This design was run with modified .lib files in place of the original ASAP7 PDK's. Gate delays, capacitances and power were changed (see the excerpt below), so these are not the results of the original ASAP7. The PDK's .lef, .gds and wire RC files are unchanged.

==> src/rtl/pwm_timer_pkg.sv <==
// Shared constants for the PWM timer slice.
// Used by clk_divider, main_counter and timer.
package pwm_timer_pkg;

    localparam int DIV_WIDTH = 16;
    localparam int MIN_DIV   = 2;

endpackage

==> src/rtl/clk_divider.sv <==
// Programmable clock divider producing a registered slow_clk and tick from chosen_clk.
// The divisor is shadowed and only reloads at a period boundary, so slow_clk never has a runt phase.
module clk_divider
    import pwm_timer_pkg::*;
#(
    parameter int WIDTH = DIV_WIDTH
) (
    input  logic             chosen_clk,
    input  logic             rst,
    input  logic             div_en,
    input  logic [WIDTH-1:0] divisor,
    output logic             slow_clk,
    output logic             tick,
    output logic             bypass,
    output logic             div_active
);

    localparam logic [WIDTH-1:0] ONE   = WIDTH'(1);
    localparam logic [WIDTH-1:0] N_MIN = WIDTH'(MIN_DIV);

    logic             running;
    logic [WIDTH-1:0] cnt;
    logic [WIDTH-1:0] div_q;

    logic [WIDTH-1:0] neff_cur;
    logic [WIDTH-1:0] neff_new;
    logic [WIDTH-1:0] half_cur;
    logic [WIDTH-1:0] cnt_inc;
    logic             wrap;

    // A zero divisor behaves like divide-by-one.
    assign neff_cur = (div_q == '0)   ? ONE : div_q;
    assign neff_new = (divisor == '0) ? ONE : divisor;

    // ceil(N/2) written so that N = 2^WIDTH-1 does not overflow.
    assign half_cur = (neff_cur >> 1) + WIDTH'(neff_cur[0]);
    assign cnt_inc  = cnt + ONE;
    assign wrap     = running && (cnt == neff_cur - ONE);

    // NOTE: all state uses non-blocking assignments so every register samples
    // the pre-edge values; blocking here would let later lines see updated state.
    always_ff @(posedge chosen_clk) begin
        if (rst) begin
            running    <= 1'b0;
            cnt        <= '0;
            div_q      <= '0;
            slow_clk   <= 1'b0;
            tick       <= 1'b0;
            bypass     <= 1'b0;
            div_active <= 1'b0;
        end else if (!div_en) begin
            // Stop abandons the period; div_q is kept so a stop on a wrap edge does not reload it.
            running    <= 1'b0;
            cnt        <= '0;
            slow_clk   <= 1'b0;
            tick       <= 1'b0;
            bypass     <= 1'b0;
            div_active <= 1'b0;
        end else if (!running || wrap) begin
            // Start and wrap are both period boundaries: reload the shadow divisor.
            running    <= 1'b1;
            cnt        <= '0;
            div_q      <= divisor;
            tick       <= 1'b1;
            slow_clk   <= (neff_new >= N_MIN);
            bypass     <= (neff_new < N_MIN);
            div_active <= 1'b1;
        end else begin
            // Reaching here implies Neff >= 2, since Neff = 1 wraps on every edge.
            cnt        <= cnt_inc;
            tick       <= 1'b0;
            slow_clk   <= (cnt_inc < half_cur);
        end
    end

endmodule

==> config.mk <==
export PLATFORM = asap7
export DESIGN_NAME = clk_divider
export DESIGN_NICKNAME = d
export VERILOG_FILES = /design/src/rtl/pwm_timer_pkg.sv /design/src/rtl/clk_divider.sv
export SDC_FILE = /design/constraint.sdc
export NUM_CORES = 1
export LEC_CHECK = 0
export BUFFER_PORTS_ARGS = -buffer_cell BUFx2_ASAP7_75t_R
export CAP_MARGIN = 20
export CORE_ASPECT_RATIO = 0.6
export CORE_MARGIN = 0.5
export CORE_UTILIZATION = 60
export CORNER = TC
export CTS_BUF_LIST = BUFx8_ASAP7_75t_R
export DETAILED_ROUTE_END_ITERATION = 16
export HOLD_SLACK_MARGIN = 2.0
export PLACE_DENSITY = 0.83
export REMOVE_ABC_BUFFERS = 1
export SLEW_MARGIN = 20
export SYNTH_ARGS = -nofsm -noshare
export SYNTH_HDL_FRONTEND = slang
export SYNTH_SLANG_ARGS = --single-unit
export TC_NLDM_LIB_FILES = /design/modified/asap7sc7p5t_AO_RVT_TT_nldm_211120.lib /design/modified/asap7sc7p5t_INVBUF_RVT_TT_nldm_220122.lib /design/modified/asap7sc7p5t_OA_RVT_TT_nldm_211120.lib /design/modified/asap7sc7p5t_SIMPLE_RVT_TT_nldm_211120.lib /design/modified/asap7sc7p5t_SEQ_RVT_TT_nldm_220123.lib
==> constraint.sdc <==
# times in ps, capacitances in fF
create_clock -name chosen_clk -period 1420 [get_ports chosen_clk]
set_clock_uncertainty 10 [all_clocks]
set_input_delay 213 -clock chosen_clk [delete_from_list [all_inputs] [get_ports chosen_clk]]
set_output_delay 213 -clock chosen_clk [all_outputs]
set_load 1 [all_outputs]
==> asap7_excerpts/config.mk <==
# From asap7/config.mk (excerpt)
# The design's config.mk overrides what is set with ?=.
export DONT_USE_CELLS          = *x1p*_ASAP7* *xp*_ASAP7*
export DONT_USE_CELLS          += SDF* ICG*
export MIN_ROUTING_LAYER       ?= M2
export MIN_CLK_ROUTING_LAYER   ?= M4
export MAX_ROUTING_LAYER       ?= M7
==> asap7_excerpts/tech.lef <==
# From asap7/lef/asap7_tech_1x_201209.lef (excerpt)
LAYER M2
  TYPE ROUTING ;
  DIRECTION HORIZONTAL ;
  WIDTH 0.018 ;
  PITCH 0.045 0.036 ;
END M2
LAYER M3
  TYPE ROUTING ;
  DIRECTION VERTICAL ;
  PITCH 0.036 ;
  WIDTH 0.018 ;
END M3
LAYER M4
  TYPE ROUTING ;
  DIRECTION HORIZONTAL ;
  PITCH 0.048 ;
  WIDTH 0.024 ;
END M4
LAYER M5
  TYPE ROUTING ;
  DIRECTION VERTICAL ;
  PITCH 0.048 ;
  WIDTH 0.024 ;
END M5
LAYER M6
  TYPE ROUTING ;
  DIRECTION HORIZONTAL ;
  PITCH 0.064 ;
  WIDTH 0.032 ;
END M6
LAYER M7
  TYPE ROUTING ;
  DIRECTION VERTICAL ;
  PITCH 0.064 ;
  WIDTH 0.032 ;
  TYPE ROUTING ;
  DIRECTION VERTICAL ;
END M7
# From asap7/lef/asap7sc7p5t_28_R_1x_220121a.lef (excerpt)
SITE asap7sc7p5t
  CLASS CORE ;
  SIZE 0.054 BY 0.270 ;
END asap7sc7p5t
==> asap7_excerpts/setRC.tcl <==
# From asap7/setRC.tcl (excerpt)
# Resistance in kohm and capacitance in fF, per um of wire. Final timing uses extracted values instead.
set_layer_rc -layer M2 -resistance 4.62311E-02 -capacitance 1.84542E-01
set_layer_rc -layer M3 -resistance 3.63251E-02 -capacitance 1.53955E-01
set_layer_rc -layer M4 -resistance 2.03083E-02 -capacitance 1.89434E-01
set_layer_rc -layer M5 -resistance 1.93005E-02 -capacitance 1.71593E-01
set_layer_rc -layer M6 -resistance 1.18619E-02 -capacitance 1.76146E-01
set_layer_rc -layer M7 -resistance 1.25311E-02 -capacitance 1.47030E-01
set_wire_rc -signal -resistance 3.23151E-02 -capacitance 1.73323E-01
set_wire_rc -clock -resistance 5.13971E-02 -capacitance 1.44549E-01
==> asap7_excerpts/modified/cells.lib <==
/* Modified .lib (not the original ASAP7 values) */
/* Excerpt of the modified library that the flow read. Cells: for some kinds of gate, the type with
   the most instances after synthesis (run 1). It also covers part of the worst setup path after
   layout (run 1). Some of that path's arcs have their delay table, with only the index points near
   the path's slews and loads. The other tables are samples, cut to their first index points. Units
   and nominal conditions, the same in each file, are given once. Other cells, attributes and tables
   are omitted. */
/* /design/modified/asap7sc7p5t_AO_RVT_TT_nldm_211120.lib (modified) */
library (asap7sc7p5t_AO_RVT_TT_nldm_211120) {
  delay_model : table_lookup;
  capacitive_load_unit (1,ff);
  leakage_power_unit : "1pW";
  time_unit : "1ps";
  voltage_unit : "1V";
  nom_voltage : 0.7;
  lu_table_template (delay_template_7x7_x1) {
    variable_1 : input_net_transition;
    variable_2 : total_output_net_capacitance;
  }
  cell (AO21x1_ASAP7_75t_R) {
    area : 0.08748;
    leakage_power () {
      value : 114.053;
    }
    pin (Y) {
      direction : output;
      function : "(A1 * A2) + (B)";
      timing () {
        related_pin : "A1";
        timing_sense : positive_unate;
        timing_type : combinational;
        cell_rise (delay_template_7x7_x1) {
          index_1 ("5, 10");
          index_2 ("0.72, 1.44");
          values ( \
            "28.2719, 33.8209", \
            "30.1505, 35.6968" \
          );
        }
      }
    }
    pin (A1) {
      direction : input;
      capacitance : 0.67279;
      rise_capacitance : 0.67279;
      fall_capacitance : 0.66245;
    }
    pin (A2) {
      direction : input;
      capacitance : 0.689724;
      rise_capacitance : 0.689724;
      fall_capacitance : 0.689228;
    }
    pin (B) {
      direction : input;
      capacitance : 0.690592;
      rise_capacitance : 0.683057;
      fall_capacitance : 0.690592;
    }
  }
}
/* /design/modified/asap7sc7p5t_INVBUF_RVT_TT_nldm_220122.lib (modified) */
library (asap7sc7p5t_INVBUF_RVT_TT_nldm_211120) {
  lu_table_template (delay_template_7x7_x1) {
    variable_1 : input_net_transition;
    variable_2 : total_output_net_capacitance;
  }
  cell (BUFx2_ASAP7_75t_R) {
    area : 0.0729;
    leakage_power () {
      value : 227.831;
    }
    pin (Y) {
      direction : output;
      function : "A";
    }
    pin (A) {
      direction : input;
      capacitance : 0.619764;
      rise_capacitance : 0.619764;
      fall_capacitance : 0.619707;
    }
  }
  cell (BUFx3_ASAP7_75t_R) {
    area : 0.08748;
    pin (Y) {
      direction : output;
      function : "A";
      timing () {
        related_pin : "A";
        timing_sense : positive_unate;
        timing_type : combinational;
        cell_rise (delay_template_7x7_x1) {
          index_1 ("5, 10, 20");
          index_2 ("11.52, 23.04");
          values ( \
            "42.3731, 64.202", \
            "44.8814, 66.6947", \
            "49.3609, 71.1822" \
          );
        }
      }
    }
    pin (A) {
      direction : input;
      capacitance : 0.730324;
      rise_capacitance : 0.730324;
      fall_capacitance : 0.730297;
    }
  }
  cell (INVx1_ASAP7_75t_R) {
    area : 0.04374;
    leakage_power () {
      value : 85.4352;
    }
    pin (Y) {
      direction : output;
      function : "!A";
      timing () {
        related_pin : "A";
        timing_sense : negative_unate;
        timing_type : combinational;
        cell_rise (delay_template_7x7_x1) {
          index_1 ("5, 10");
          index_2 ("0.72, 1.44, 2.88");
          values ( \
            "6.28551, 8.95554, 14.1737", \
            "7.91642, 10.5705, 15.7547" \
          );
        }
      }
    }
    pin (A) {
      direction : input;
      capacitance : 0.582732;
      rise_capacitance : 0.582732;
      fall_capacitance : 0.582468;
    }
  }
}
/* /design/modified/asap7sc7p5t_OA_RVT_TT_nldm_211120.lib (modified) */
library (asap7sc7p5t_OA_RVT_TT_nldm_211120) {
  lu_table_template (delay_template_7x7_x1) {
    variable_1 : input_net_transition;
    variable_2 : total_output_net_capacitance;
  }
  power_lut_template (power_template_7x7_x1) {
    variable_1 : input_transition_time;
    variable_2 : total_output_net_capacitance;
  }
  cell (OA211x2_ASAP7_75t_R) {
    area : 0.11664;
    leakage_power () {
      value : 193.304;
    }
    pin (Y) {
      direction : output;
      function : "(A1 * B * C) + (A2 * B * C)";
      internal_power () {
        related_pin : "C";
        when : "(!A1 * A2 * B)";
        rise_power (power_template_7x7_x1) {
          index_1 ("5, 10, 20");
          index_2 ("1.44, 2.88, 5.76");
          values ( \
            "0.162381, 0.167715, 0.17453", \
            "0.160681, 0.166135, 0.173417", \
            "0.159469, 0.164505, 0.17135" \
          );
        }
      }
    }
    pin (A1) {
      direction : input;
      capacitance : 0.536901;
      rise_capacitance : 0.531435;
      fall_capacitance : 0.536901;
    }
    pin (A2) {
      direction : input;
      capacitance : 0.568599;
      rise_capacitance : 0.568316;
      fall_capacitance : 0.568599;
    }
    pin (B) {
      direction : input;
      capacitance : 0.433193;
      rise_capacitance : 0.433193;
      fall_capacitance : 0.426304;
    }
    pin (C) {
      direction : input;
      capacitance : 0.444899;
      rise_capacitance : 0.444899;
      fall_capacitance : 0.435442;
    }
  }
  cell (OAI21x1_ASAP7_75t_R) {
    area : 0.11664;
    pin (Y) {
      direction : output;
      function : "(!A1 * !A2) + (!B)";
      timing () {
        related_pin : "A1";
        timing_sense : negative_unate;
        timing_type : combinational;
        cell_rise (delay_template_7x7_x1) {
          index_1 ("20, 40, 80, 160");
          index_2 ("11.52, 23.04");
          values ( \
            "57.1136, 101.681", \
            "63.7443, 108.134", \
            "77.4349, 121.961", \
            "102.44, 149.52" \
          );
        }
      }
    }
    pin (A1) {
      direction : input;
      capacitance : 1.22364;
      rise_capacitance : 1.22364;
      fall_capacitance : 1.20676;
    }
    pin (A2) {
      direction : input;
      capacitance : 1.04775;
      rise_capacitance : 1.04775;
      fall_capacitance : 1.04766;
    }
    pin (B) {
      direction : input;
      capacitance : 1.37576;
      rise_capacitance : 1.37341;
      fall_capacitance : 1.37576;
    }
  }
}
/* /design/modified/asap7sc7p5t_SIMPLE_RVT_TT_nldm_211120.lib (modified) */
library (asap7sc7p5t_SIMPLE_RVT_TT_nldm_211120) {
  lu_table_template (delay_template_7x7_x1) {
    variable_1 : input_net_transition;
    variable_2 : total_output_net_capacitance;
  }
  power_lut_template (power_template_7x7_x1) {
    variable_1 : input_transition_time;
    variable_2 : total_output_net_capacitance;
  }
  cell (AND2x2_ASAP7_75t_R) {
    area : 0.08748;
    leakage_power () {
      value : 218.688;
    }
    pin (Y) {
      direction : output;
      function : "(A * B)";
    }
    pin (A) {
      direction : input;
      capacitance : 0.449493;
      rise_capacitance : 0.449493;
      fall_capacitance : 0.437196;
    }
    pin (B) {
      direction : input;
      capacitance : 0.489479;
      rise_capacitance : 0.489203;
      fall_capacitance : 0.489479;
    }
  }
  cell (AND4x1_ASAP7_75t_R) {
    area : 0.10206;
    pin (Y) {
      direction : output;
      function : "(A * B * C * D)";
      timing () {
        related_pin : "B";
        timing_sense : positive_unate;
        timing_type : combinational;
        cell_rise (delay_template_7x7_x1) {
          index_1 ("40, 80, 160");
          index_2 ("2.88, 5.76, 11.52");
          values ( \
            "62.5608, 79.1271, 110.168", \
            "71.7708, 88.6044, 119.957", \
            "84.2658, 101.177, 132.756" \
          );
        }
      }
    }
    pin (A) {
      direction : input;
      capacitance : 0.552997;
      rise_capacitance : 0.551921;
      fall_capacitance : 0.552997;
    }
    pin (B) {
      direction : input;
      capacitance : 0.513845;
      rise_capacitance : 0.513845;
      fall_capacitance : 0.503287;
    }
    pin (C) {
      direction : input;
      capacitance : 0.510853;
      rise_capacitance : 0.510853;
      fall_capacitance : 0.498564;
    }
    pin (D) {
      direction : input;
      capacitance : 0.528034;
      rise_capacitance : 0.528034;
      fall_capacitance : 0.515966;
    }
  }
  cell (MAJx2_ASAP7_75t_R) {
    area : 0.13122;
    leakage_power () {
      value : 198.607;
    }
    pin (Y) {
      direction : output;
      function : "(A * B) + (A * C) + (B * C)";
      timing () {
        related_pin : "A";
        timing_sense : positive_unate;
        timing_type : combinational;
        cell_rise (delay_template_7x7_x1) {
          index_1 ("5, 10");
          index_2 ("1.44, 2.88, 5.76");
          values ( \
            "34.0181, 40.0546, 50.3039", \
            "36.3338, 42.3582, 52.6071" \
          );
        }
      }
    }
    pin (A) {
      direction : input;
      capacitance : 0.525904;
      rise_capacitance : 0.525584;
      fall_capacitance : 0.525904;
    }
    pin (B) {
      direction : input;
      capacitance : 0.992385;
      rise_capacitance : 0.984518;
      fall_capacitance : 0.992385;
    }
    pin (C) {
      direction : input;
      capacitance : 0.843929;
      rise_capacitance : 0.843929;
      fall_capacitance : 0.843197;
    }
  }
  cell (NAND2x1_ASAP7_75t_R) {
    area : 0.08748;
    leakage_power () {
      value : 145.064;
    }
    pin (Y) {
      direction : output;
      function : "(!A) + (!B)";
      timing () {
        related_pin : "A";
        timing_sense : negative_unate;
        timing_type : combinational;
        cell_rise (delay_template_7x7_x1) {
          index_1 ("5, 10");
          index_2 ("0.72, 1.44, 2.88");
          values ( \
            "11.1035, 14.2752, 20.4614", \
            "12.939, 16.2148, 22.3803" \
          );
        }
      }
    }
    pin (A) {
      direction : input;
      capacitance : 0.821852;
      rise_capacitance : 0.821852;
      fall_capacitance : 0.791796;
    }
    pin (B) {
      direction : input;
      capacitance : 0.821975;
      rise_capacitance : 0.82074;
      fall_capacitance : 0.821975;
    }
  }
  cell (NOR2x2_ASAP7_75t_R) {
    area : 0.1458;
    leakage_power () {
      value : 188.745;
    }
    pin (Y) {
      direction : output;
      function : "(!A * !B)";
    }
    pin (A) {
      direction : input;
      capacitance : 2.12387;
      rise_capacitance : 2.0489;
      fall_capacitance : 2.12387;
    }
    pin (B) {
      direction : input;
      capacitance : 2.25591;
      rise_capacitance : 2.25591;
      fall_capacitance : 2.24787;
    }
  }
  cell (NOR3x1_ASAP7_75t_R) {
    area : 0.16038;
    pin (Y) {
      direction : output;
      function : "(!A * !B * !C)";
      timing () {
        related_pin : "B";
        timing_sense : negative_unate;
        timing_type : combinational;
        cell_fall (delay_template_7x7_x1) {
          index_1 ("20, 40, 80");
          index_2 ("0.72, 1.44");
          values ( \
            "16.8245, 19.6816", \
            "22.3593, 26.0296", \
            "29.9068, 35.1391" \
          );
        }
      }
    }
    pin (A) {
      direction : input;
      capacitance : 1.44742;
      rise_capacitance : 1.44742;
      fall_capacitance : 1.44404;
    }
    pin (B) {
      direction : input;
      capacitance : 1.40603;
      rise_capacitance : 1.34967;
      fall_capacitance : 1.40603;
    }
    pin (C) {
      direction : input;
      capacitance : 1.35872;
      rise_capacitance : 1.29641;
      fall_capacitance : 1.35872;
    }
  }
  cell (OR3x1_ASAP7_75t_R) {
    area : 0.08748;
    leakage_power () {
      value : 181.767;
    }
    pin (Y) {
      direction : output;
      function : "(A) + (B) + (C)";
    }
    pin (A) {
      direction : input;
      capacitance : 0.496868;
      rise_capacitance : 0.496868;
      fall_capacitance : 0.495106;
    }
    pin (B) {
      direction : input;
      capacitance : 0.464572;
      rise_capacitance : 0.455064;
      fall_capacitance : 0.464572;
    }
    pin (C) {
      direction : input;
      capacitance : 0.464812;
      rise_capacitance : 0.454417;
      fall_capacitance : 0.464812;
    }
  }
  cell (OR4x1_ASAP7_75t_R) {
    area : 0.10206;
    pin (Y) {
      direction : output;
      function : "(A) + (B) + (C) + (D)";
      timing () {
        related_pin : "D";
        timing_sense : positive_unate;
        timing_type : combinational;
        cell_fall (delay_template_7x7_x1) {
          index_1 ("20, 40");
          index_2 ("0.72, 1.44");
          values ( \
            "56.9506, 62.8245", \
            "61.8641, 67.7209" \
          );
        }
      }
    }
    pin (A) {
      direction : input;
      capacitance : 0.500787;
      rise_capacitance : 0.500787;
      fall_capacitance : 0.497698;
    }
    pin (B) {
      direction : input;
      capacitance : 0.463558;
      rise_capacitance : 0.454502;
      fall_capacitance : 0.463558;
    }
    pin (C) {
      direction : input;
      capacitance : 0.460133;
      rise_capacitance : 0.451104;
      fall_capacitance : 0.460133;
    }
    pin (D) {
      direction : input;
      capacitance : 0.476475;
      rise_capacitance : 0.466025;
      fall_capacitance : 0.476475;
    }
  }
  cell (OR5x1_ASAP7_75t_R) {
    area : 0.11664;
    pin (Y) {
      direction : output;
      function : "(A) + (B) + (C) + (D) + (E)";
      timing () {
        related_pin : "E";
        timing_sense : positive_unate;
        timing_type : combinational;
        cell_fall (delay_template_7x7_x1) {
          index_1 ("10, 20");
          index_2 ("1.44, 2.88, 5.76");
          values ( \
            "73.5134, 84.0051, 101.085", \
            "76.2349, 86.718, 103.795" \
          );
        }
      }
    }
    pin (A) {
      direction : input;
      capacitance : 0.433995;
      rise_capacitance : 0.433995;
      fall_capacitance : 0.432849;
    }
    pin (B) {
      direction : input;
      capacitance : 0.39452;
      rise_capacitance : 0.384851;
      fall_capacitance : 0.39452;
    }
    pin (C) {
      direction : input;
      capacitance : 0.393125;
      rise_capacitance : 0.383179;
      fall_capacitance : 0.393125;
    }
    pin (D) {
      direction : input;
      capacitance : 0.393654;
      rise_capacitance : 0.383914;
      fall_capacitance : 0.393654;
    }
    pin (E) {
      direction : input;
      capacitance : 0.424993;
      rise_capacitance : 0.414548;
      fall_capacitance : 0.424993;
    }
  }
  cell (XNOR2x2_ASAP7_75t_R) {
    area : 0.16038;
    leakage_power () {
      value : 458.882;
    }
    pin (Y) {
      direction : output;
      function : "(A * B) + (!A * !B)";
      timing () {
        related_pin : "A";
        timing_sense : positive_unate;
        timing_type : combinational;
        when : "B";
        cell_rise (delay_template_7x7_x1) {
          index_1 ("5, 10");
          index_2 ("1.44, 2.88, 5.76");
          values ( \
            "31.2817, 36.561, 45.6271", \
            "32.9311, 38.2096, 47.2776" \
          );
        }
      }
      internal_power () {
        related_pin : "B";
        when : "!A";
        rise_power (power_template_7x7_x1) {
          index_1 ("5, 10");
          index_2 ("1.44, 2.88");
          values ( \
            "0.264433, 0.268666", \
            "0.262295, 0.266352" \
          );
        }
      }
    }
    pin (A) {
      direction : input;
      capacitance : 1.02129;
      rise_capacitance : 1.01681;
      fall_capacitance : 1.02129;
    }
    pin (B) {
      direction : input;
      capacitance : 0.987365;
      rise_capacitance : 0.987365;
      fall_capacitance : 0.877559;
    }
  }
}
/* /design/modified/asap7sc7p5t_SEQ_RVT_TT_nldm_220123.lib (modified) */
library (asap7sc7p5t_SEQ_RVT_TT_nldm_220123) {
  lu_table_template (delay_template_7x7) {
    variable_1 : input_net_transition;
    variable_2 : total_output_net_capacitance;
  }
  power_lut_template (passive_power_template_7x1) {
    variable_1 : input_transition_time;
  }
  cell (DFFHQNx1_ASAP7_75t_R) {
    area : 0.2916;
    leakage_power () {
      value : 213.655;
    }
    pin (QN) {
      direction : output;
      function : "IQN";
      timing () {
        related_pin : "CLK";
        timing_sense : non_unate;
        timing_type : rising_edge;
        cell_rise (delay_template_7x7) {
          index_1 ("10, 20, 40");
          index_2 ("2.88, 5.76, 11.52, 23.04");
          values ( \
            "85.9989, 104.627, 137.716, 201.622", \
            "90.5612, 109.191, 142.279, 206.192", \
            "98.1334, 116.757, 149.864, 213.755" \
          );
        }
      }
    }
    pin (CLK) {
      direction : input;
      capacitance : 0.41302;
      rise_capacitance : 0.412786;
      fall_capacitance : 0.41302;
      internal_power () {
        when : "(!D * !QN)";
        fall_power (passive_power_template_7x1) {
          index_1 ("5, 10");
          values ( \
            "0.568099, 0.564701" \
          );
        }
      }
    }
    pin (D) {
      direction : input;
      capacitance : 0.486175;
      rise_capacitance : 0.486175;
      fall_capacitance : 0.483464;
    }
    ff (IQN,IQNN) {
      clocked_on : "CLK";
      next_state : "!D";
    }
  }
}
(results with the modified .lib)
* The excerpt's cells in the synthesized netlist (run 1) *
instances and area
  cell type                      number  area of all instances (um^2)
  DFFHQNx1                       36      10.498
  XNOR2x2                        35      5.613
  INVx1                          29      1.268
  OA211x2                        26      3.033
  AO21x1                         21      1.837
  AND2x2                         19      1.662
  OR3x1                          18      1.575
  OR4x1                          17      1.735
  OR5x1                          11      1.283
  BUFx2                          11      0.802
  NOR2x2                         10      1.458
  OAI21x1                        10      1.166
  NAND2x1                        10      0.875
  AND4x1                         9       0.919
  BUFx3                          5       0.437
  NOR3x1                         2       0.321
  MAJx2                          2       0.262
  types not in the excerpt (22)  78      10.075
  total                          349     44.819

* Cell delays on the worst setup path of the routed design (run 1) *
Extracted parasitics: loads include the wires, and delays are computed at the effective capacitance, not at the whole load.

start of the path
  kind = reg2reg
  launch clock arrival = 70.5 ps

arc by arc
  cell type  pins     edge in and out  input wire delay (ps)  input slew (ps)  output load (fF)  cell delay (ps)
  DFFHQNx1   CLK->QN  rise->rise       0.0                    21.5             7.68              120.1
  AND4x1     B->Y     rise->rise       1.1                    111.8            9.31              112.6
  AND4x1     B->Y     rise->rise       0.5                    123.9            5.40              93.2
  NOR3x1     B->Y     rise->fall       0.4                    76.8             0.52              27.9
  OR4x1      D->Y     fall->fall       0.0                    26.0             0.48              56.5
  OR5x1      E->Y     fall->fall       0.0                    17.4             2.66              84.1
  OAI21x1    A1->Y    fall->rise       0.6                    44.4             16.06             81.5
  OR3x1      C->Y     rise->rise       2.1                    151.3            0.74              52.9
  BUFx3      A->Y     rise->rise       0.0                    18.4             22.08             63.2
  NOR2x2     A->Y     rise->fall       11.3                   111.1            0.55              26.3

end of the path
  arrival = 804.7 ps
  required time = 1472.6 ps
  setup slack = 667.9 ps

(results with the modified .lib)
==> results of run 1 <==
==> cells by family (layout without fill, tap and decap cells) <==
| kind of cell | count (synthesis) | count (layout) | synth area share (%) |
|---|---|---|---|
| buf+inv | 52 | 61 | 7.61 |
| fa+ha+maj | 2 | 2 | 0.586 |
| xor+xnor | 47 | 47 | 16.8 |
| simple gates | 128 | 128 | 29.3 |
| flops | 36 | 36 | 23.4 |
| compound gates | 84 | 84 | 22.2 |
==> synth_stat cells (all sizes together), types with 3 or more instances <==
master | instances | area [um^2]
AO21 | 21 | 1.84
OR2 | 6 | 0.525
INV | 30 | 1.33
OR5 | 11 | 1.28
XOR2 | 12 | 1.92
NAND2 | 11 | 1.02
XNOR2 | 35 | 5.61
AND3 | 11 | 0.962
AOI21 | 3 | 0.350
AND5 | 3 | 0.350
OA22 | 3 | 0.437
OR3 | 19 | 1.68
NOR2 | 15 | 1.90
AO221 | 3 | 0.452
BUF | 22 | 2.08
AND2 | 19 | 1.66
OR4 | 17 | 1.74
DFFHQN | 36 | 10.5
OA21 | 7 | 0.714
OA211 | 26 | 3.03
AO32 | 3 | 0.350
OAI21 | 10 | 1.17
AND4 | 9 | 0.919
NAND3 | 5 | 0.802
AO31 | 4 | 0.933
==> area by class of cell <==
| type | count | area [um^2] |
|---|---|---|
| well taps | 48 | 1.40 |
| multi-input cells | 261 | 30.9 |
| flip-flops and latches | 36 | 10.5 |
| fillers | 366 | 24.8 |
| clock buffers | 5 | 0.875 |
| clock inverters | 3 | 0.277 |
| inverters | 30 | 1.33 |
| repair buffers | 23 | 1.69 |
==> worst paths after layout <==
path,startpoint,end,cells past startpoint
worst max-delay path,div_q[8],cnt[1],9
worst max register to register,div_q[8],cnt[1],9
worst min-delay path,bypass,bypass,1
worst min register to register,bypass,bypass,1
==> flip-flops by register name, summed over array words and instances, names as in the netlist <==
register,cells
div_q,16
bypass,1
tick,1
cnt,16
slow_clk,1
running,1
==> per-stage QoR <==
step	util, %	worst slack (ps)	cells	total power, mW	instance area [um^2]
2_1_floorplan	-	681	327	0.0501	42.7
3_3_place_gp	63.9	698	398	0.0534	45.8
3_5_place_dp	63.9	684	398	0.0536	45.8
4_1_cts	65.5	677	406	0.0725	47.0
5_1_grt	65.5	651	406	0.0747	47.0
6_report	65.5	668	406	0.0726	47.0
==> worst max-delay path, stage by stage, from the launching register on <==
cell                  delay [ps]
DFFHQNx1_ASAP7_75t_R         120
AND4x1_ASAP7_75t_R           113
AND4x1_ASAP7_75t_R            93
NOR3x1_ASAP7_75t_R            28
OR4x1_ASAP7_75t_R             56
OR5x1_ASAP7_75t_R             84
OAI21x1_ASAP7_75t_R           82
OR3x1_ASAP7_75t_R             53
BUFx3_ASAP7_75t_R             63
NOR2x2_ASAP7_75t_R            26
==> per-layer routing <==
layer / GRT usage, % / vias to the layer above
M4: 3.71 / 11
M5: 2.27 / 0
M6: 0 / 0
M2: 33.6 / 1769
M1: - / 1276
M7: 0 / -
M3: 19.7 / 245
==> power by group <==
part           internal, mW  switching, mW
registers            0.0309        0.00286
logic               0.00862         0.0103
clock network       0.00856         0.0113
total                0.0480         0.0245
==> results.md, run 1 <==
Synth:
- The sequential area share after synthesis is 23.4%.
- Synthesis produced a netlist whose cell count is 349.
- The synthesized area is ~45 um^2.
- The prevailing post-synth register cell is DFFHQNx1_ASAP7_75t_R.
- In this run, distinct cell masters in the synthesized netlist total 39.
- In the synthesized netlist the async set-or-reset flop fraction comes to 0%.
- The post-synthesis area per instance is about 0.13 um^2.
- In this run, synthesis produced a sequential element count of 36.
- For this run, the number of Yosys warnings is 1.

GRT:
- The via count of the first global-routing pass was 2,843.
- Entering global routing, the biggest net connects 20 pins.
- The wire length of the first global-routing pass is 1410 um.
- The overall track demand over capacity in global routing is 12.2%.
- The total overflow left after global routing is 0.

STA:
- The final worst-path cycle share is 53.0%.
- The count of final hold-check violations was 0.
- Setup repair after global routing left no endpoint under its margin.
- The worst max-slew margin expressed relative to the limit is between 50% and 60%.
- The setup-violating endpoint count in the final report is 0.
- The max-slew violation count was 0.
- The measured slew at the worst slew-check pin is 151 ps.
- Hold is met by 64.4 ps.
- The fmax is 1.33 GHz.
- Subtracting the final worst setup slack from the clock period gives 752 ps.
- Summed over all failing endpoints, the final setup total negative slack is 0 ps.

Routing:
- The routed layout has about 3,300 vias.
- Routed signal wires occupy layers up through M5.
- After detailed routing, the average wire length per cell comes to 2.19 um.
- After detailed routing, the number of remaining DRC violations is 0.
- The detail-routed via count per cell is 8.13.
- The routed wire length on M3 is roughly 370 um.
- The routed design has just under 900 um of wire.
- The detailed router put a total of 389 um of wire on M2.
- Detailed routing placed a total of 119 um of wire on M4.
- Once detail routing completed, the nets flagged for antenna violations numbered 0.
- The starting DRC count in detailed routing is 96.
- The first detailed-routing pass took 4 iterations.

Power and ir drop:
- For this design the ratio of total power to cell area is 1540 mW/mm^2.
- The maximum vdd drop is 0.000779 V.
- The leakage power total is about 58 nW.

Critical path:
- The data required time of the critical path is 1473 ps.
- The worst-case register-to-register setup slack is 668 ps.
- STA classifies the critical path endpoint as a register.
- The worst setup path is of the register to register kind.
- For the worst setup path, the data arrival time is 805 ps.
- The type of element launching the critical path is a register.
- The maximum fanout along the worst path is 19.

CTS:
- The number of CTS-inserted buffers is 5.
- The buffers inserted during post-CTS setup optimization is 0.
- The maximum buffer depth of the clock tree is 2.
- The H-tree was split into 2 levels.
- The number of cells upsized or downsized after cts is 0.
- TritonCTS built the clock tree.
- The clock root buffer is BUFx8_ASAP7_75t_R.
- Hold repair after CTS inserted 0 buffers.
- For the worst-skew pair, the clock arrives at the later sink with an insertion delay of 71 ps.
- The total number of clock tree sinks is 36.
- The clock transition at the registers of the reported paths is 21 ps.

Floorplan:
- The number of placement rows is 24.
- The x dimension of the die is 12.2 um.
- The floorplan step defined a die boundary enclosing 93.5 um^2.
- The vertical extent of the die is 7.69 um.
- During I/O placement, the number of pins put on the boundary was 23.
- The core region is 71.7 um^2.
- For this configuration, the core starts out at a cell density of 62.5%.

Placement:
- Once detailed placement completed, the half-perimeter wirelength came to 708 um.
- The last weighted congestion value of the routability-driven placer is about 0.57.
- The number of input and output port buffers inserted is 22.

Min path:
- The class of the tightest hold or removal check is register to register.

Final layout:
- The area growth from synthesis to layout is 4.81%.
- The repair_antennas step left the layout with diodes totalling 0.
- The most frequent standard cell in the layout excluding fill and tap cells is DFFHQNx1_ASAP7_75t_R.
- Of the cells placed in the final design, the portion with a size suffix greater than 1 is between 40 and 50%.
- The net count of the finished layout is around 380.
- In the layout the commonest cells are DFFHQNx1_ASAP7_75t_R (36), XNOR2x2_ASAP7_75t_R (35), INVx1_ASAP7_75t_R (29), OA211x2_ASAP7_75t_R (26), BUFx2_ASAP7_75t_R (22).

Job:
- The number of max-capacitance violations reported is 0.

Run status:
- The flow ran to the end, and the final reports show no timing, DRC or antenna violations.
(Power assumes the default switching activity.)
==> run 2: changes to the inputs <==
--- a/config.mk
+++ b/config.mk
@@ -5,6 +5,7 @@
 export SDC_FILE = /design/constraint.sdc
 export NUM_CORES = 1
 export LEC_CHECK = 0
+export ABC_AREA = 1
 export BUFFER_PORTS_ARGS = -buffer_cell BUFx2_ASAP7_75t_R
 export CAP_MARGIN = 20
 export CORE_ASPECT_RATIO = 0.6
==> constraint.sdc (replaced) <==
# times in ps, capacitances in fF
create_clock -name chosen_clk -period 730 [get_ports chosen_clk]
set_clock_uncertainty 10 [all_clocks]
set_input_delay 109.5 -clock chosen_clk [delete_from_list [all_inputs] [get_ports chosen_clk]]
set_output_delay 109.5 -clock chosen_clk [all_outputs]
set_load 1 [all_outputs]
(results with the modified .lib)
==> run 2 against run 1 <==
Cell count up 37%. Count of clock-buffer cells in the layout did not move. Clock power up 90%. First-iteration DRC count fell by 34%. Routed wire length shrank 3.3%. Setup slack got worse by 530 ps. Largest power group unchanged. Non-clock buffer count stayed put.
==> results.md, run 2 <==
Synth:
- The flip-flop and latch count after synthesis is 36 (unchanged).
- The number of distinct library cells after synthesis was 27 (was 39).
- The number of instances in the synthesized netlist is 482 (was 349).
- The area fraction of the dominant cell type after synthesis is 20.3% (was 23.4%).
- The cell type contributing the most total cell area after synthesis is DFFHQNx1_ASAP7_75t_R (unchanged).
- Most numerous cell types in the synthesized netlist: NAND2x1_ASAP7_75t_R (117), INVx1_ASAP7_75t_R (102), NOR2x1_ASAP7_75t_R (73) (was DFFHQNx1_ASAP7_75t_R (36), XNOR2x2_ASAP7_75t_R (35), INVx1_ASAP7_75t_R (29)).
- The synthesized area came to 51.8 um^2 (was 44.8 um^2).
- Largest cells by area after synthesis: DFFHQNx1_ASAP7_75t_R (20%), NAND2x1_ASAP7_75t_R (20%), OAI21x1_ASAP7_75t_R (12%) (was DFFHQNx1_ASAP7_75t_R (23%), XNOR2x2_ASAP7_75t_R (13%), OA211x2_ASAP7_75t_R (6.8%)).
- The prevailing post-synth register cell is DFFHQNx1_ASAP7_75t_R (unchanged).
- The post-synthesis async set-or-reset flop share is 0% (unchanged).
- The post-synthesis area per instance was 0.107 um^2 (was 0.128 um^2).
- The sequential area share after synthesis came to 20.3% (was 23.4%).
- The most used standard cell by instance count after synthesis is NAND2x1_ASAP7_75t_R (was DFFHQNx1_ASAP7_75t_R).
- The warning count from the yosys run was 1 (unchanged).

Critical path:
- The type of element capturing the critical path is a register (unchanged).
- The type of element launching the critical path is a register (unchanged).
- The top cell family by delay on the critical path is simple AND/OR/NAND/NOR gates (unchanged).
- The maximum fanout along the worst path came to 32 (was 19).
- The arrival time of data at the critical path endpoint was 641 ps (was 805 ps).
- Critical path, cell by cell: NAND2x1 -> NOR2x2 -> NAND2x2 -> OAI21x1 -> INVx1 -> NAND3x1 -> NOR2x1 -> OAI22x1 -> NOR2x1 -> NAND2x1 -> OAI21x1 -> NAND2x2 -> OAI21x1 -> NOR2x2 (was AND4x1 -> AND4x1 -> NOR3x1 -> OR4x1 -> OR5x1 -> OAI21x1 -> OR3x1 -> BUFx3 -> NOR2x2).
- The start-to-end type of the worst setup path is register to register (unchanged).
- The cell repeated most along the worst path is OAI21x1_ASAP7_75t_R (was AND4x1_ASAP7_75t_R).
- The data required time of the critical path is 774 ps (was 1473 ps).
- The combined buffer and inverter count along the critical path came to 1 (unchanged).
- The standard cell with the maximum stage delay on the critical path was DFFHQNx1_ASAP7_75t_R (unchanged).
- The highest cell delay on the worst timing path is 111 ps (was 120 ps).

STA:
- The max-slew violation count is 0 (unchanged).
- The count of final hold-check violations is 0 (unchanged).
- The fmax is 1.68 GHz (was 1.33 GHz).
- Unrepaired setup endpoints after global routing: no (unchanged).
- The setup-violating endpoint count in the final report was 0 (unchanged).
- The final sum of negative setup slack is 0 ps (unchanged).
- The final setup slack of the worst path is 133 ps (was 668 ps).
- The measured slew at the worst slew-check pin is 210 ps (was 151 ps).
- The worst max-slew margin expressed relative to the limit is 34.5% (was 52.7%).
- The final worst-path cycle share is 81.8% (was 53.0%).
- The minimum period implied by the final worst setup slack was 597 ps (was 752 ps).

CTS:
- The level count of the clock H-tree came to 2 (unchanged).
- The clock root buffer is BUFx8_ASAP7_75t_R (unchanged).
- The clock latency on the worst-skew pair was 71 ps (about the same).
- The number of cells upsized or downsized after cts is 0 (unchanged).
- The buffers inserted during post-CTS setup optimization was 0 (unchanged).
- The TritonCTS clock tree is built (unchanged).
- The number of CTS-inserted buffers is 5 (unchanged).
- The total number of clock tree sinks is 36 (unchanged).
- The maximum buffer depth of the clock tree came to 2 (unchanged).
- The clock transition at the registers of the reported paths is 22 ps (was 21 ps).
- The count of hold-fix buffers inserted at cts is 0 (unchanged).

Placement:
- The number of input and output port buffers inserted was 22 (unchanged).
- The placed instance area is 53.8 um^2 (was 45.8 um^2).
- The post-placement setup slack was 133 ps (was 684 ps).
- The last weighted congestion value of the routability-driven placer was 0.555 (was 0.572).
- The half-perimeter wire length after placement is 729 um (was 708 um).

GRT:
- The via count of the first global-routing pass was 3,369 (was 2,843).
- The wire length of the first global-routing pass is 1440 um (was 1410 um).
- The overall track demand over capacity in global routing is 10.7% (was 12.2%).
- The global routing usage on M4 is 2.59% (was 3.71%).
- The total global routing overflow is 0 (unchanged).
- The M3 track utilization from global routing is 19.2% (was 19.7%).
- The busiest layer in global routing was M2 (unchanged).
- The maximum number of pins on one net before global-route repair is 33 (was 20).
- The M2 demand-to-capacity share in global routing is 28.8% (was 33.6%).

Floorplan:
- The vertical extent of the die is 8.20 um (was 7.69 um).
- The starting utilization of the core area came to 61.8% (was 62.5%).
- The boundary pin count is 23 (unchanged).
- The die area came to 106 um^2 (was 93.5 um^2).
- The core area was 83.8 um^2 (was 71.7 um^2).
- The number of placement rows came to 26 (was 24).
- The x dimension of the die is 13.0 um (was 12.2 um).

Power and ir drop:
- The total net switching power came to 0.0594 mW (was 0.0245 mW).
- The maximum vdd drop came to 0.00102 V (was 0.000779 V).
- The overall power of the completed layout was 0.150 mW (was 0.0726 mW).
- The register share of total power is 42.8% (was 46.5%).
- The clock power share came to 25.2% (was 27.4%).
- The switching fraction of total power is 39.5% (was 33.7%).
- The total power density per cell area is 2740 mW/mm^2 (was 1540 mW/mm^2).
- The internal power is 0.0910 mW (was 0.0480 mW).
- The leakage power total is 59.5 nW (was 57.8 nW).
- The part of the power in combinational logic is 31.9% (was 26.1%).

Routing:
- The detail-routed net length per standard cell came to 1.55 um (was 2.19 um).
- The detailed-router iteration count before antenna repair is 4 (unchanged).
- The starting DRC count in detailed routing came to 63 (was 96).
- The number of nets with antenna violations after detailed routing was 0 (unchanged).
- The detail-routed via count per cell is 6.26 (was 8.13).
- The vias after detailed routing is 3,479 (was 3,301).
- The number of design rule violations left after detail routing is 0 (unchanged).
- The wire length reported by the detailed router is 861 um (was 890 um).

Final layout:
- The most frequent standard cell in the layout excluding fill and tap cells was NAND2x1_ASAP7_75t_R (was DFFHQNx1_ASAP7_75t_R).
- The area growth from synthesis to layout is 5.94% (was 4.81%).
- The final design area excluding fillers is 54.9 um^2 (was 47.0 um^2).
- The share of final-layout standard cells stronger than drive strength 1 is 16.1% (was 44.7%).
- The net count of the finished layout is 522 (was 376).
- The number of antenna diodes was 0 (unchanged).
- Largest registers in the final layout: cnt x16, div_q x16 (unchanged).
- Most frequent cells in the layout: NAND2x1_ASAP7_75t_R (117), INVx1_ASAP7_75t_R (102), NOR2x1_ASAP7_75t_R (73), OAI21x1_ASAP7_75t_R (55), DFFHQNx1_ASAP7_75t_R (36) (was DFFHQNx1_ASAP7_75t_R (36), XNOR2x2_ASAP7_75t_R (35), INVx1_ASAP7_75t_R (29), OA211x2_ASAP7_75t_R (26), BUFx2_ASAP7_75t_R (22)).

Min path:
- The class of the tightest hold or removal check is primary input to register (was register to register).

Job:
- The number of max-capacitance violations reported is 0 (unchanged).

Run status:
- Outcome: completed (unchanged).
==> run 2: area by class of cell <==
| type | instances | area, um^2 |
|---|---|---|
| clock buffer | 5 | 0.875 |
| clock inverter | 3 | 0.219 |
| fill | 456 | 28.9 |
| inverter | 107 | 4.75 |
| multi-input combinational | 330 | 35.3 |
| sequential | 36 | 10.5 |
| tap | 52 | 1.52 |
| timing repair buffer | 23 | 1.69 |
==> run 2: power groups by stage <==
stage               combinational [mW]  clock [mW]  sequential [mW]
floorplan                       0.0414           0           0.0662
global placement                0.0469           0           0.0667
detailed placement              0.0478           0           0.0667
CTS                             0.0481      0.0385           0.0644
global route                    0.0506      0.0399           0.0647
finish                          0.0481      0.0379           0.0644
==> run 2: final timing paths <==
check	from	endpoint	slack (ps)	cells past startpoint
setup reg to reg	div_q[4]	div_q[13]	133	14
hold / removal	divisor[0]	div_q[0]	52	3
setup / recovery	div_q[4]	div_q[13]	133	14
hold reg to reg	bypass	bypass	62	1
==> run 2: cell families (layout without fill, tap and decap cells) <==
group / count (synthesis) / count (layout) / share of synthesized area [%]
buf+inv: 116 / 138 / 11.5
compound gates: 62 / 62 / 14.2
simple gates: 239 / 239 / 45.1
fa+ha+maj: 2 / 2 / 0.507
flops: 36 / 36 / 20.3
xor+xnor: 27 / 27 / 8.39
==> run 2: per-stage QoR <==
step / utilization (%) / hold WS [ps] / std cells
after floorplan: - / 57.1 / 473
after global placement: 64.2 / 61.1 / 548
after detailed placement: 64.2 / 60.4 / 548
after CTS: 65.5 / 52.2 / 556
after global routing: 65.5 / 52.8 / 556
final: 65.5 / 52.2 / 556
==> run 2: metal layers <==
metal / wire length, um / vias to the layer above
M1: - / 1477
M2: 394 / 1836
M3: 381 / 152
M4: 78 / 14
M5: 8 / 0
M6: 0 / 0
M7: 0 / -
==> run 2: tightest hold or removal path, stage by stage <==
cell	delay [ps]
BUFx2_ASAP7_75t_R	22
OAI21x1_ASAP7_75t_R	12
NOR2x1_ASAP7_75t_R	10
